## src/rtl/ex_wb_stage.sv

```systemverilog
// Purpose : EX->WB pipeline register that holds loads until memory returns data.
// Latency : ALU results write back 1 cycle after acceptance; loads write back 1 cycle after MEM_RDY.
// Backpr. : STALL is high for every cycle a load waits on memory; upstream holds its instruction.
//
// Ports:
//   clk, rst_n      - clock, asynchronous active-low reset
//   IN_VALID/IN_WC/IN_WE/IN_LOAD/IN_RES - instruction arriving from EX
//   MEM_RDY/MEM_DATA - memory read return (only looked at while a load waits)
//   FLUSH           - synchronous flush, overrides everything else
//   STALL           - upstream must hold (pure function of state)
//   WC/W_RB/WDATA   - registered writeback index / enable / data
//   STALL_CNT       - saturating count of stalled cycles
//
// Build option: define EX_WB_R0_SUPPRESS_EN to never assert W_RB for register 0.

module ex_wb_stage #(
  parameter int DW = 16
) (
  input  logic          clk,
  input  logic          rst_n,
  input  logic          IN_VALID,
  input  logic [3:0]    IN_WC,
  input  logic          IN_WE,
  input  logic          IN_LOAD,
  input  logic [DW-1:0] IN_RES,
  input  logic          MEM_RDY,
  input  logic [DW-1:0] MEM_DATA,
  input  logic          FLUSH,
  output logic          STALL,
  output logic [3:0]    WC,
  output logic          W_RB,
  output logic [DW-1:0] WDATA,
  output logic [7:0]    STALL_CNT
);

  typedef enum logic [1:0] {
    S_IDLE   = 2'd0,
    S_ALU    = 2'd1,
    S_WAIT   = 2'd2,
    S_LOADED = 2'd3
  } state_e;

  state_e        state_q, state_d;
  logic [3:0]    wc_q, wc_d;
  logic          w_rb_q, w_rb_d;
  logic [DW-1:0] wdata_q, wdata_d;
  logic [7:0]    stall_cnt_q, stall_cnt_d;

  logic          stall;
  logic          is_load;

  // A load only needs to wait for memory if it actually writes a register.
  assign is_load = IN_LOAD & IN_WE;

  // ---------------------------------------------------------------------------
  // State register (also holds the registered writeback outputs)
  // ---------------------------------------------------------------------------
  always_ff @(posedge clk or negedge rst_n) begin
    if (!rst_n) begin
      state_q     <= S_IDLE;
      wc_q        <= 4'd0;
      w_rb_q      <= 1'b0;
      wdata_q     <= '0;
      stall_cnt_q <= 8'd0;
    end else begin
      state_q     <= state_d;
      wc_q        <= wc_d;
      w_rb_q      <= w_rb_d;
      wdata_q     <= wdata_d;
      stall_cnt_q <= stall_cnt_d;
    end
  end

  // ---------------------------------------------------------------------------
  // Next-state logic
  // ---------------------------------------------------------------------------
  always_comb begin
    state_d = state_q;
    if (FLUSH) begin
      state_d = S_IDLE;
    end else if (state_q == S_WAIT) begin
      // Upstream is held, so IN_* is irrelevant until memory answers.
      state_d = MEM_RDY ? S_LOADED : S_WAIT;
    end else if (!IN_VALID) begin
      state_d = S_IDLE;
    end else if (is_load) begin
      state_d = S_WAIT;
    end else begin
      state_d = S_ALU;
    end
  end

  // ---------------------------------------------------------------------------
  // Output / datapath logic
  // ---------------------------------------------------------------------------
  always_comb begin
    wc_d        = wc_q;
    wdata_d     = wdata_q;
    w_rb_d      = 1'b0;
    stall_cnt_d = stall_cnt_q;

    // A flushed cycle is not counted as a stall; saturate rather than wrap.
    if (stall && !FLUSH && (stall_cnt_q != 8'hFF)) begin
      stall_cnt_d = stall_cnt_q + 8'd1;
    end

    if (!FLUSH) begin
      if (state_q == S_WAIT) begin
        if (MEM_RDY) begin
          wdata_d = MEM_DATA;
          w_rb_d  = 1'b1;
        end
      end else if (IN_VALID) begin
        // The index is captured immediately even for loads so the forward
        // unit can see which register is pending.
        wc_d = IN_WC;
        if (!is_load) begin
          wdata_d = IN_RES;
          w_rb_d  = IN_WE;
        end
      end
    end

`ifdef EX_WB_R0_SUPPRESS_EN
    // Register 0 is hardwired: never write it and never forward it.
    if (wc_d == 4'd0) begin
      w_rb_d = 1'b0;
    end
`endif
  end

  // STALL depends only on the current state, never directly on inputs.
  assign stall = (state_q == S_WAIT);

  assign STALL     = stall;
  assign WC        = wc_q;
  assign W_RB      = w_rb_q;
  assign WDATA     = wdata_q;
  assign STALL_CNT = stall_cnt_q;

endmodule

```

## config.mk

```make
export PLATFORM = asap7
export DESIGN_NAME = ex_wb_stage
export DESIGN_NICKNAME = d
export VERILOG_FILES = /design/src/rtl/ex_wb_stage.sv
export SDC_FILE = /design/constraint.sdc
export NUM_CORES = 1
export LEC_CHECK = 0
export ABC_AREA = 1
export BUFFER_PORTS_ARGS = -buffer_cell BUFx2_ASAP7_75t_R
export CAP_MARGIN = 20
export CORE_UTILIZATION = 43
export CORNER = TC
export DETAILED_ROUTE_END_ITERATION = 6
export PLACE_DENSITY = 0.76
export SYNTH_ARGS = -nofsm -noshare
export SYNTH_HDL_FRONTEND = slang
export SYNTH_SLANG_ARGS = --single-unit
```

## constraint.sdc

```tcl
# times in ps, capacitances in fF
create_clock -name clk -period 460 [get_ports clk]
set_clock_uncertainty 15 [all_clocks]
set_input_delay 92 -clock clk [delete_from_list [all_inputs] [get_ports clk]]
set_output_delay 92 -clock clk [all_outputs]
set_load 1 [all_outputs]
```

==> flow_summary.json, run 1 <==
{
  "place_hpwl_um": 511,
  "initial_core_util_pct": 44.9,
  "count_of_cells_along_the_worst_register_to_register_path": 5,
  "report.final.hold_viol_count": 0,
  "drt_iter0_drc": 55,
  "worst_ep_required_time_ps": 353,
  "tritoncts": "done",
  "filler_cell_count": 426,
  "num_rows": 32,
  "fmaxAchievable_mhz": 2730,
  "clock_path_buffers": 2,
  "post_synth_num_cell_types": 23,
  "cp_cell_sequence": "BUFx3 > NOR2x2 > BUFx2",
  "worst_path_arrival_time_ps": 259,
  "clock_tree.htree_level_count": 2,
  "hold_buffer_count_at_cts": 0,
  "setup_viol": 0,
  "synth.yosys.warnings": 1,
  "final_core_util_pct": 54.6,
  "syn-cell-area_um2": 34.6,
  "tns_ps": 0,
  "timing_worst_slew_pin_value_ps": 141,
  "finalWeightedCongestion": 0.547,
  "grt_start_max_net_pins": 32,
  "crit_path_end_kind": "primary output",
  "clock-sinks": 31,
  "grt_pass1_vias": 2351,
  "finalCritPeriodShare_pct": 79.6,
  "grt_util_all_layers_pct": 6.68,
  "slew_headroom_pct": 55.9,
  "detail_route.vias_per_cell": 5.77,
  "path_depth": 3,
  "vias": 2338,
  "drt-total-wl_um": 618,
  "drive_gt1_share_pct": 31.4,
  "rsz0062_at_grt": "false",
  "fin_nets": 383,
  "cts-buffers-inserted": 5,
  "portBuffers": 72,
  "cts.clk_slew.worst_paths_ps": 31,
  "die_h_um": 11.0,
  "fp.dieW_um": 11.0,
  "insertion_delay_ps": 51,
  "ff2ff_setup_slack_ps": 135,
  "number_of_antenna_repair_diodes": 0,
  "die-area_um2": 120,
  "netlist_instances": 240,
  "critical_path.n_buffers_inverters": 2,
  "pin_count": 73,
  "cts_setup_buffers": 0,
  "placement.setup.worst_slack_ps": 140,
  "post_detailed_route_drc_marker_count": 0,
  "critical_path.startpoint_type": "register",
  "grt_overflow_total": 0,
  "critical_path.max_stage_delay_ps": 85,
  "leakagePower_nw": 26.8,
  "area_growth_syn_to_layout_pct": 21.7,
  "worstSetupPathType": "register to primary output",
  "ys_seq_elements": 31,
  "synth-seq-area-share_pct": 34.0,
  "cts-root-buf": "BUFx2_ASAP7_75t_R",
  "grt_pass1_wl_mm": 1.06,
  "detail_route.first_pass.iterations": 2,
  "worstHoldPathCells": 2,
  "finalWorstPathRequiredPeriod_ps": 366,
  "crit_family": "flip-flops",
  "avgRoutedWirePerCell_um": 1.53,
  "crit_slowest_cell": "DFFASRHQNx1_ASAP7_75t_R",
  "ir_drop_v": 0.00128,
  "path_max_fanout": 17,
  "avgSynthCellArea_um2": 0.144,
  "worst_slack_ps": 94.0,
  "core-area_um2": 77.0,
  "final-max-slew-violation-count": 0,
  "hold_path_class": "input port to register",
  "antenna_violating_nets_post_route": 0,
  "cts_repair_resize_count": 0,
  "timing.max_cap.violations": 0,
  "power_per_cell_area_mw_per_mm2": 6180,
  "status": "complete, no violations"
}
-- worst register-to-register path, stage delays in order, from the launching register on --
cell                     delay [ps]
DFFASRHQNx1_ASAP7_75t_R          89
BUFx3_ASAP7_75t_R                61
NAND3x1_ASAP7_75t_R              31
NAND2x2_ASAP7_75t_R              61
NAND3x1_ASAP7_75t_R              35
NAND2x2_ASAP7_75t_R              16
-- through the flow --
stage	hold slack [ps]	total power [mW]	std cells	instance area (µm²)
after global routing	36.2	0.270	405	42.0
after global placement	41.0	0.207	397	41.3
after floorplan	39.9	0.179	270	35.9
after detailed placement	42.3	0.208	397	41.3
after CTS	38.1	0.261	405	42.0
final	37.8	0.260	405	42.0
-- Yosys cell counts --
cell                     instances  share of area (%)
AND2x2_ASAP7_75t_R               3               0.76
AND3x1_ASAP7_75t_R               5                1.3
AO21x1_ASAP7_75t_R               1               0.25
AOI21x1_ASAP7_75t_R              9                3.0
BUFx12f_ASAP7_75t_R              5                3.8
BUFx2_ASAP7_75t_R                4               0.84
BUFx3_ASAP7_75t_R                1               0.25
BUFx6f_ASAP7_75t_R               2               0.84
DFFASRHQNx1_ASAP7_75t_R         31                 34
INVx1_ASAP7_75t_R               34                4.3
INVx6_ASAP7_75t_R                1               0.34
INVx8_ASAP7_75t_R                2               0.84
NAND2x1_ASAP7_75t_R             38                9.6
NAND2x2_ASAP7_75t_R             12                5.1
NAND3x1_ASAP7_75t_R             34                 16
NOR2x1_ASAP7_75t_R              11                2.8
NOR2x2_ASAP7_75t_R               3                1.3
NOR3x1_ASAP7_75t_R               1               0.46
OA21x2_ASAP7_75t_R               1               0.30
OAI21x1_ASAP7_75t_R             38                 13
OR4x1_ASAP7_75t_R                1               0.30
TIEHIx1_ASAP7_75t_R              1               0.13
XOR2x2_ASAP7_75t_R               2               0.93
-- state kept, by name, summed over array words and instances (netlist names) --
name / cells
STALL_CNT: 8
WC: 4
WDATA: 16
W_RB: 1
state_q: 2
-- cell usage in the layout, fill, tap and decap left out, drive strengths merged --
master	netlist	layout
TIEHI	1	31
NAND2	50	50
DFFASRHQN	31	31
NAND3	34	34
OAI21	38	38
NOR3	1	1
XOR2	2	2
OR4	1	1
OA21	1	1
AOI21	9	9
BUF	12	83
NOR2	14	14
AND3	5	5
AND2	3	3
AO21	1	1
INV	37	37
-- per-layer routing --
layer	track usage, %	wire length [µm]
M3	12.4	296
M5	3.14	39
M2	14.9	231
M4	2.46	52
M7	0	0
M6	0	0
-- layout make-up --
type | instances | area (µm²) | area share (%)
multi-input combinational | 159 | 18.9 | 44.9
tap | 64 | 1.87 | 4.44
clock buffer | 8 | 0.787 | 1.87
timing repair buffer | 75 | 5.51 | 13.1
inverter | 37 | 1.90 | 4.51
tie | 31 | 1.36 | 3.22
sequential | 31 | 11.8 | 27.9
-- worst paths after layout --
path / to / start
worst max register to register: WDATA[3] / state_q[0]
worst min-delay path: W_RB / FLUSH
min in group asynchronous: WDATA[4] / rst_n
worst min register to register: WC[1] / WC[1]
worst max-delay path: STALL / state_q[1]
max in group asynchronous: STALL_CNT[6] / rst_n
-- kinds of logic (layout without fill, tap and decap cells) --
family	count (synthesis)	count (layout)	share of synthesized area (%)
other	1	31	0.127
AOI/OAI and AO/OA	49	49	16.4
buffers and inverters	49	120	11.2
and+or+nand+nor	108	108	37.3
DFF	31	31	34.0
xor gates and xnor gates	2	2	0.928
-- where the power goes --
part	internal [mW]	switching [mW]	leakage [nW]	total [mW]
sequential	0.0856	0.0105	5.15	0.0962
clock	0.0276	0.0269	0.887	0.0545
combinational	0.0438	0.0652	20.8	0.109
total	0.157	0.103	26.8	0.260
Power figures use the tool's default switching activity.
==> inputs of run 2 (changes only) <==
ABC_AREA = 0   (was 1)
PLACE_DENSITY = 0.82   (was 0.76)
clock period = 300 ps   (was 460 ps; I/O delays follow)
==> flow_summary.json, run 2 <==
{
  "slew_headroom_pct": 58.3,
  "num_rows": 28,
  "portBuffers": 72,
  "power.share.clock_pct": 20.7,
  "antenna_violating_nets_post_route": 0,
  "ir_drop_v": 0.00209,
  "path_max_fanout": 8,
  "rsz0062_at_grt": "false",
  "drt-total-wl_um": 558,
  "worstSetupEndpoint": "STALL",
  "fmaxAchievable_mhz": 3530,
  "fin_nets": 336,
  "synth.top_cell.area_share_pct": 45.4,
  "post_detailed_route_drc_marker_count": 0,
  "finalWeightedCongestion": 0.528,
  "clock-sinks": 31,
  "ff2ff_setup_slack_ps": 20,
  "synth.most_common_cell": "INVx1_ASAP7_75t_R",
  "detail_route.vias_per_cell": 5.97,
  "grt_pass1_vias": 2073,
  "leakagePower_nw": 23.3,
  "die_h_um": 9.76,
  "seqCellArea_um2": 11.8,
  "worst_r2r_startpoint": "state_q[0]",
  "m3_usage_pct": 13.4,
  "synth_top_cell_by_area": "DFFASRHQNx1_ASAP7_75t_R",
  "synth_common_cells": "INVx1_ASAP7_75t_R, DFFASRHQNx1_ASAP7_75t_R, OA21x2_ASAP7_75t_R, OR3x1_ASAP7_75t_R",
  "use_m4_pct": 2.32,
  "netSwitchingPower_mw": 0.126,
  "initial_core_util_pct": 44.4,
  "clock_path_buffers": 2,
  "finalCritPeriodShare_pct": 94.3,
  "tritoncts": "done",
  "report.final.hold_viol_count": 0,
  "clock_tree.htree_level_count": 2,
  "r2r_end": "WDATA[5]",
  "avgSynthCellArea_um2": 0.137,
  "globalRoute.busiestLayer": "M2",
  "synth-seq-area-share_pct": 45.4,
  "grt_util_all_layers_pct": 7.42,
  "finalWorstPathRequiredPeriod_ps": 283,
  "power.sequential.fraction_pct": 44.4,
  "dominantRegCellSynth": "DFFASRHQNx1_ASAP7_75t_R",
  "place_hpwl_um": 434,
  "power_per_cell_area_mw_per_mm2": 10900,
  "cts.clk_slew.worst_paths_ps": 31,
  "crit_path_end_kind": "primary output",
  "syn-cell-area_um2": 25.9,
  "cts-root-buf": "BUFx2_ASAP7_75t_R",
  "core-area_um2": 58.4,
  "drt_iter0_drc": 44,
  "number_of_antenna_repair_diodes": 0,
  "largest_register_ffs": 16,
  "timing.hold.worst.start": "IN_RES[3]",
  "timing.max_cap.violations": 0,
  "cts-buffers-inserted": 5,
  "detail_route.first_pass.iterations": 2,
  "netlist_instances": 189,
  "fp.dieW_um": 9.76,
  "p_comb_share_pct": 34.9,
  "vias": 2090,
  "worst_path_arrival_time_ps": 208,
  "sw_frac_of_total_pct": 33.4,
  "synth.yosys.warnings": 1,
  "timing_worst_slew_pin_value_ps": 133,
  "worstSetupPathType": "register to primary output",
  "tns_ps": 0,
  "pin_count": 73,
  "ys_seq_elements": 31,
  "die-area_um2": 95.3,
  "mostFrequentLayoutCells": "BUFx2_ASAP7_75t_R, INVx1_ASAP7_75t_R, DFFASRHQNx1_ASAP7_75t_R, TIEHIx1_ASAP7_75t_R",
  "insertion_delay_ps": 50,
  "grt_pass1_wl_um": 917,
  "count_of_cells_along_the_worst_register_to_register_path": 4,
  "groute.layer.m2.usage_pct": 15.9,
  "grt_overflow_total": 0,
  "multi_input_area_um2": 11.7,
  "worst_ep_required_time_ps": 225,
  "crit_path_start": "state_q[1]",
  "final-max-slew-violation-count": 0,
  "post_synth_num_cell_types": 26,
  "drive_gt1_share_pct": 40.1,
  "critical_path.startpoint_type": "register",
  "area_growth_syn_to_layout_pct": 33.3,
  "hold_slack_ps": 10.3,
  "cellInternalPower_mw": 0.251,
  "avgRoutedWirePerCell_um": 1.59,
  "synthArstFlopShare_pct": 100,
  "status": "complete, no violations",
  "hold_path_class": "input port to register",
  "netlist_top_cells_area": "DFFASRHQNx1_ASAP7_75t_R, OA21x2_ASAP7_75t_R, AOI21x1_ASAP7_75t_R",
  "grt_start_max_net_pins": 32,
  "mostFrequentLayoutCell": "BUFx2_ASAP7_75t_R",
  "filler_cell_count": 332,
  "setup_viol": 0
}
run 2: power by group through the flow:
stage | Clock [mW] | Sequential [mW] | Combinational, mW
after floorplan | 0 | 0.164 | 0.0897
after global placement | 0 | 0.170 | 0.131
after detailed placement | 0 | 0.171 | 0.132
after CTS | 0.0790 | 0.167 | 0.133
after global routing | 0.0826 | 0.170 | 0.139
final | 0.0783 | 0.167 | 0.132
run 2: metal layers:
| layer | vias to the layer above | routed length (µm) |
|---|---|---|
| M7 | - | 0 |
| M6 | 0 | 0 |
| M5 | 0 | 52 |
| M4 | 53 | 52 |
| M3 | 141 | 251 |
| M2 | 1097 | 202 |
| M1 | 799 | - |
run 2: logic make-up after synthesis:
family | share of synthesized area (%)
AO/OA/AOI/OAI | 26.1
AND/OR/NAND/NOR | 16.9
buffers and inverters | 9.62
flip-flops | 45.4
XOR/XNOR | 1.86
other | 0.169
run 2: worst min path at each step:
stage / endpoint / cells past startpoint
final: WDATA[3] / 3
after global routing: WC[3] / 2
after CTS: WC[3] / 2
after detailed placement: STALL_CNT[7] / 1
after global placement: STALL_CNT[7] / 1
after floorplan: STALL_CNT[0] / 0
run 2: final cells by class:
type	instances	area share, %
well taps	56	4.73
clock buffers	8	2.07
tie cells	31	3.93
inverters	36	4.69
multi-input cells	110	33.8
repair buffers	78	16.7
flip-flops and latches	31	34.0
run 2: worst max-delay path, cell delays in order (launching register included):
cell and delay (ps):
DFFASRHQNx1_ASAP7_75t_R 69, INVx2_ASAP7_75t_R 23, NAND2x2_ASAP7_75t_R 18, INVx3_ASAP7_75t_R 21, BUFx2_ASAP7_75t_R 25
run 2: repair_timing:
item	4_1_cts	5_1_grt
endpoints found under the setup margin	1	1
hold buffers	0	0
gates resized for setup	2	1
setup buffers	1	0
run 2: per-stage QoR:
step	util, %	power [mW]	cell area [µm²]	worst slack [ps]	std cells
6_report	59.1	0.378	34.5	17.0	350
5_1_grt	59.1	0.392	34.5	7.46	350
4_1_cts	59.1	0.380	34.5	3.86	350
3_5_place_dp	57.6	0.303	33.6	31.4	341
3_3_place_gp	57.6	0.301	33.6	34.2	341
2_1_floorplan	-	0.254	27.2	48.0	219
==> inputs of run 3 (changes only) <==
PLACE_DENSITY = 0.79   (was 0.82)
SLEW_MARGIN = 20   (was unset)
clock period = 280 ps   (was 300 ps; I/O delays follow)
==> flow_summary.json, run 3 (synthesis results as in run 2) <==
{
  "status": "complete, no violations",
  "pin_count": 73,
  "clock-sinks": 31,
  "tritoncts": "done",
  "mostFrequentLayoutCell": "BUFx2_ASAP7_75t_R",
  "detail_route.first_pass.iterations": 3,
  "power_per_cell_area_mw_per_mm2": 12000,
  "placement.setup.worst_slack_ps": 27.7,
  "leakagePower_nw": 24.1,
  "cts.clk_slew.worst_paths_ps": 31,
  "tns_ps": 0,
  "drive_gt1_share_pct": 40.8,
  "grt_pass1_vias": 2055,
  "path_max_fanout": 5,
  "clock_path_buffers": 2,
  "grt_start_max_net_pins": 32,
  "grt_util_all_layers_pct": 7.60,
  "hold_end": "WDATA[5]",
  "setup_viol": 0,
  "finalCritPeriodShare_pct": 97.3,
  "worst_path_arrival_time_ps": 201,
  "fmaxAchievable_mhz": 3670,
  "worst_ep_required_time_ps": 209,
  "r2r_end": "STALL_CNT[6]",
  "report.final.hold_viol_count": 0,
  "antenna_violating_nets_post_route": 0,
  "detail_route.vias_per_cell": 5.77,
  "route.m4.wl_um": 57,
  "post-layout-total-power_mw": 0.421,
  "slew_headroom_pct": 57.3,
  "grt_pass1_wl_um": 939,
  "core-area_um2": 58.4,
  "finalWeightedCongestion": 0.555,
  "drt_iter0_drc": 19,
  "final_core_util_pct": 60.0,
  "seqCellArea_um2": 11.8,
  "area_growth_syn_to_layout_pct": 35.3,
  "portBuffers": 72,
  "vias": 2048,
  "cts-buffers-inserted": 5,
  "count_of_cells_along_the_worst_register_to_register_path": 4,
  "mostFrequentLayoutCells": "BUFx2_ASAP7_75t_R, INVx1_ASAP7_75t_R, DFFASRHQNx1_ASAP7_75t_R, TIEHIx1_ASAP7_75t_R",
  "m2Wirelength_um": 194,
  "ff2ff_setup_slack_ps": 25,
  "cts-root-buf": "BUFx2_ASAP7_75t_R",
  "worstSetupPathType": "register to primary output",
  "number_of_antenna_repair_diodes": 0,
  "crit_path_end_kind": "primary output",
  "timing.max_cap.violations": 0,
  "worstHoldPathCells": 3,
  "ir_drop_v": 0.00291,
  "critical_path.most_common_cell": "INVx2_ASAP7_75t_R",
  "hold_buffer_count_at_cts": 0,
  "filler_cell_count": 346,
  "num_rows": 28,
  "drt-total-wl_um": 558,
  "crit_slowest_cell": "DFFASRHQNx1_ASAP7_75t_R",
  "multi_input_area_um2": 11.6,
  "grt_overflow_total": 0,
  "post_detailed_route_drc_marker_count": 0,
  "rsz0062_at_grt": "false",
  "finalWorstPathRequiredPeriod_ps": 272,
  "final-max-slew-violation-count": 0,
  "fin_nets": 341,
  "hold_path_class": "input port to register",
  "die_h_um": 9.76,
  "worst_slack_ps": 7.55,
  "place_hpwl_um": 434,
  "insertion_delay_ps": 51,
  "dpl_cell_area_um2": 34.0,
  "final_cell_area_um2": 35.1,
  "critical_path.max_stage_delay_ps": 67,
  "die-area_um2": 95.3,
  "timing_worst_slew_pin_value_ps": 137,
  "critical_path.startpoint_type": "register",
  "initial_core_util_pct": 44.4,
  "m3RoutedLength_um": 263,
  "largest_register_ffs": 16,
  "worst_r2r_startpoint": "STALL_CNT[1]",
  "timing.hold.worst.start": "IN_RES[5]",
  "avgRoutedWirePerCell_um": 1.57,
  "cp_cell_sequence": "INVx2 > NAND2x1 > INVx2 > BUFx2",
  "fp.dieW_um": 9.76,
  "crit_path_start": "state_q[1]",
  "clock_tree.htree_level_count": 2
}
run 3: changes by cell type in the layout (fill, tap and decap cells not counted), sizes merged:
cell / delta
INV: +1
BUF: +4
run 3: through the flow:
step	cells	hold WS, ps
2_1_floorplan	219	19.8
3_3_place_gp	345	50.5
3_5_place_dp	345	49.3
4_1_cts	355	4.32
5_1_grt	355	0.518
6_report	355	6.23
run 3: routing by layer:
| metal | share of wire (%) | GRT usage, % | vias up |
|---|---|---|---|
| M7 | 0 | 0 | - |
| M6 | 0 | 0 | 0 |
| M5 | 7.5 | 3.87 | 0 |
| M4 | 10 | 3.50 | 50 |
| M3 | 47 | 14.8 | 123 |
| M2 | 35 | 15.2 | 1066 |
| M1 | - | - | 809 |
run 3: worst max-delay path by stage:
stage               slack [ps]            to  cells after the start
floorplan                   31  STALL_CNT[6]                      4
global placement            32  STALL_CNT[6]                      4
detailed placement          28  STALL_CNT[6]                      4
CTS                          7         STALL                      4
global route                 1         STALL                      4
finish                       8         STALL                      4
run 3: critical path, delay by kind of cell (launching register included):
family	cells	cell delay, ps
buffers and inverters	3	55
and+or+nand+nor	1	28
DFF	1	67
run 3: report_power, final:
group	internal, mW	switching [mW]
clock network	0.0464	0.0443
registers	0.153	0.0199
logic	0.0838	0.0733
total	0.283	0.138
run 3: final cells by class:
| type | count | share of cell area (%) |
|---|---|---|
| clock buffer | 7 | 2.12 |
| clock inverter | 1 | 0.208 |
| inverter | 36 | 4.58 |
| multi-input combinational | 110 | 33.2 |
| sequential | 31 | 33.5 |
| tap | 56 | 4.66 |
| tie | 31 | 3.87 |
| timing repair buffer | 83 | 17.9 |
run 3: repair_timing:
item | in CTS | in global routing
endpoints found under the setup margin | 1 | 0
resized for setup | 1 | 0
setup buffers | 2 | 0
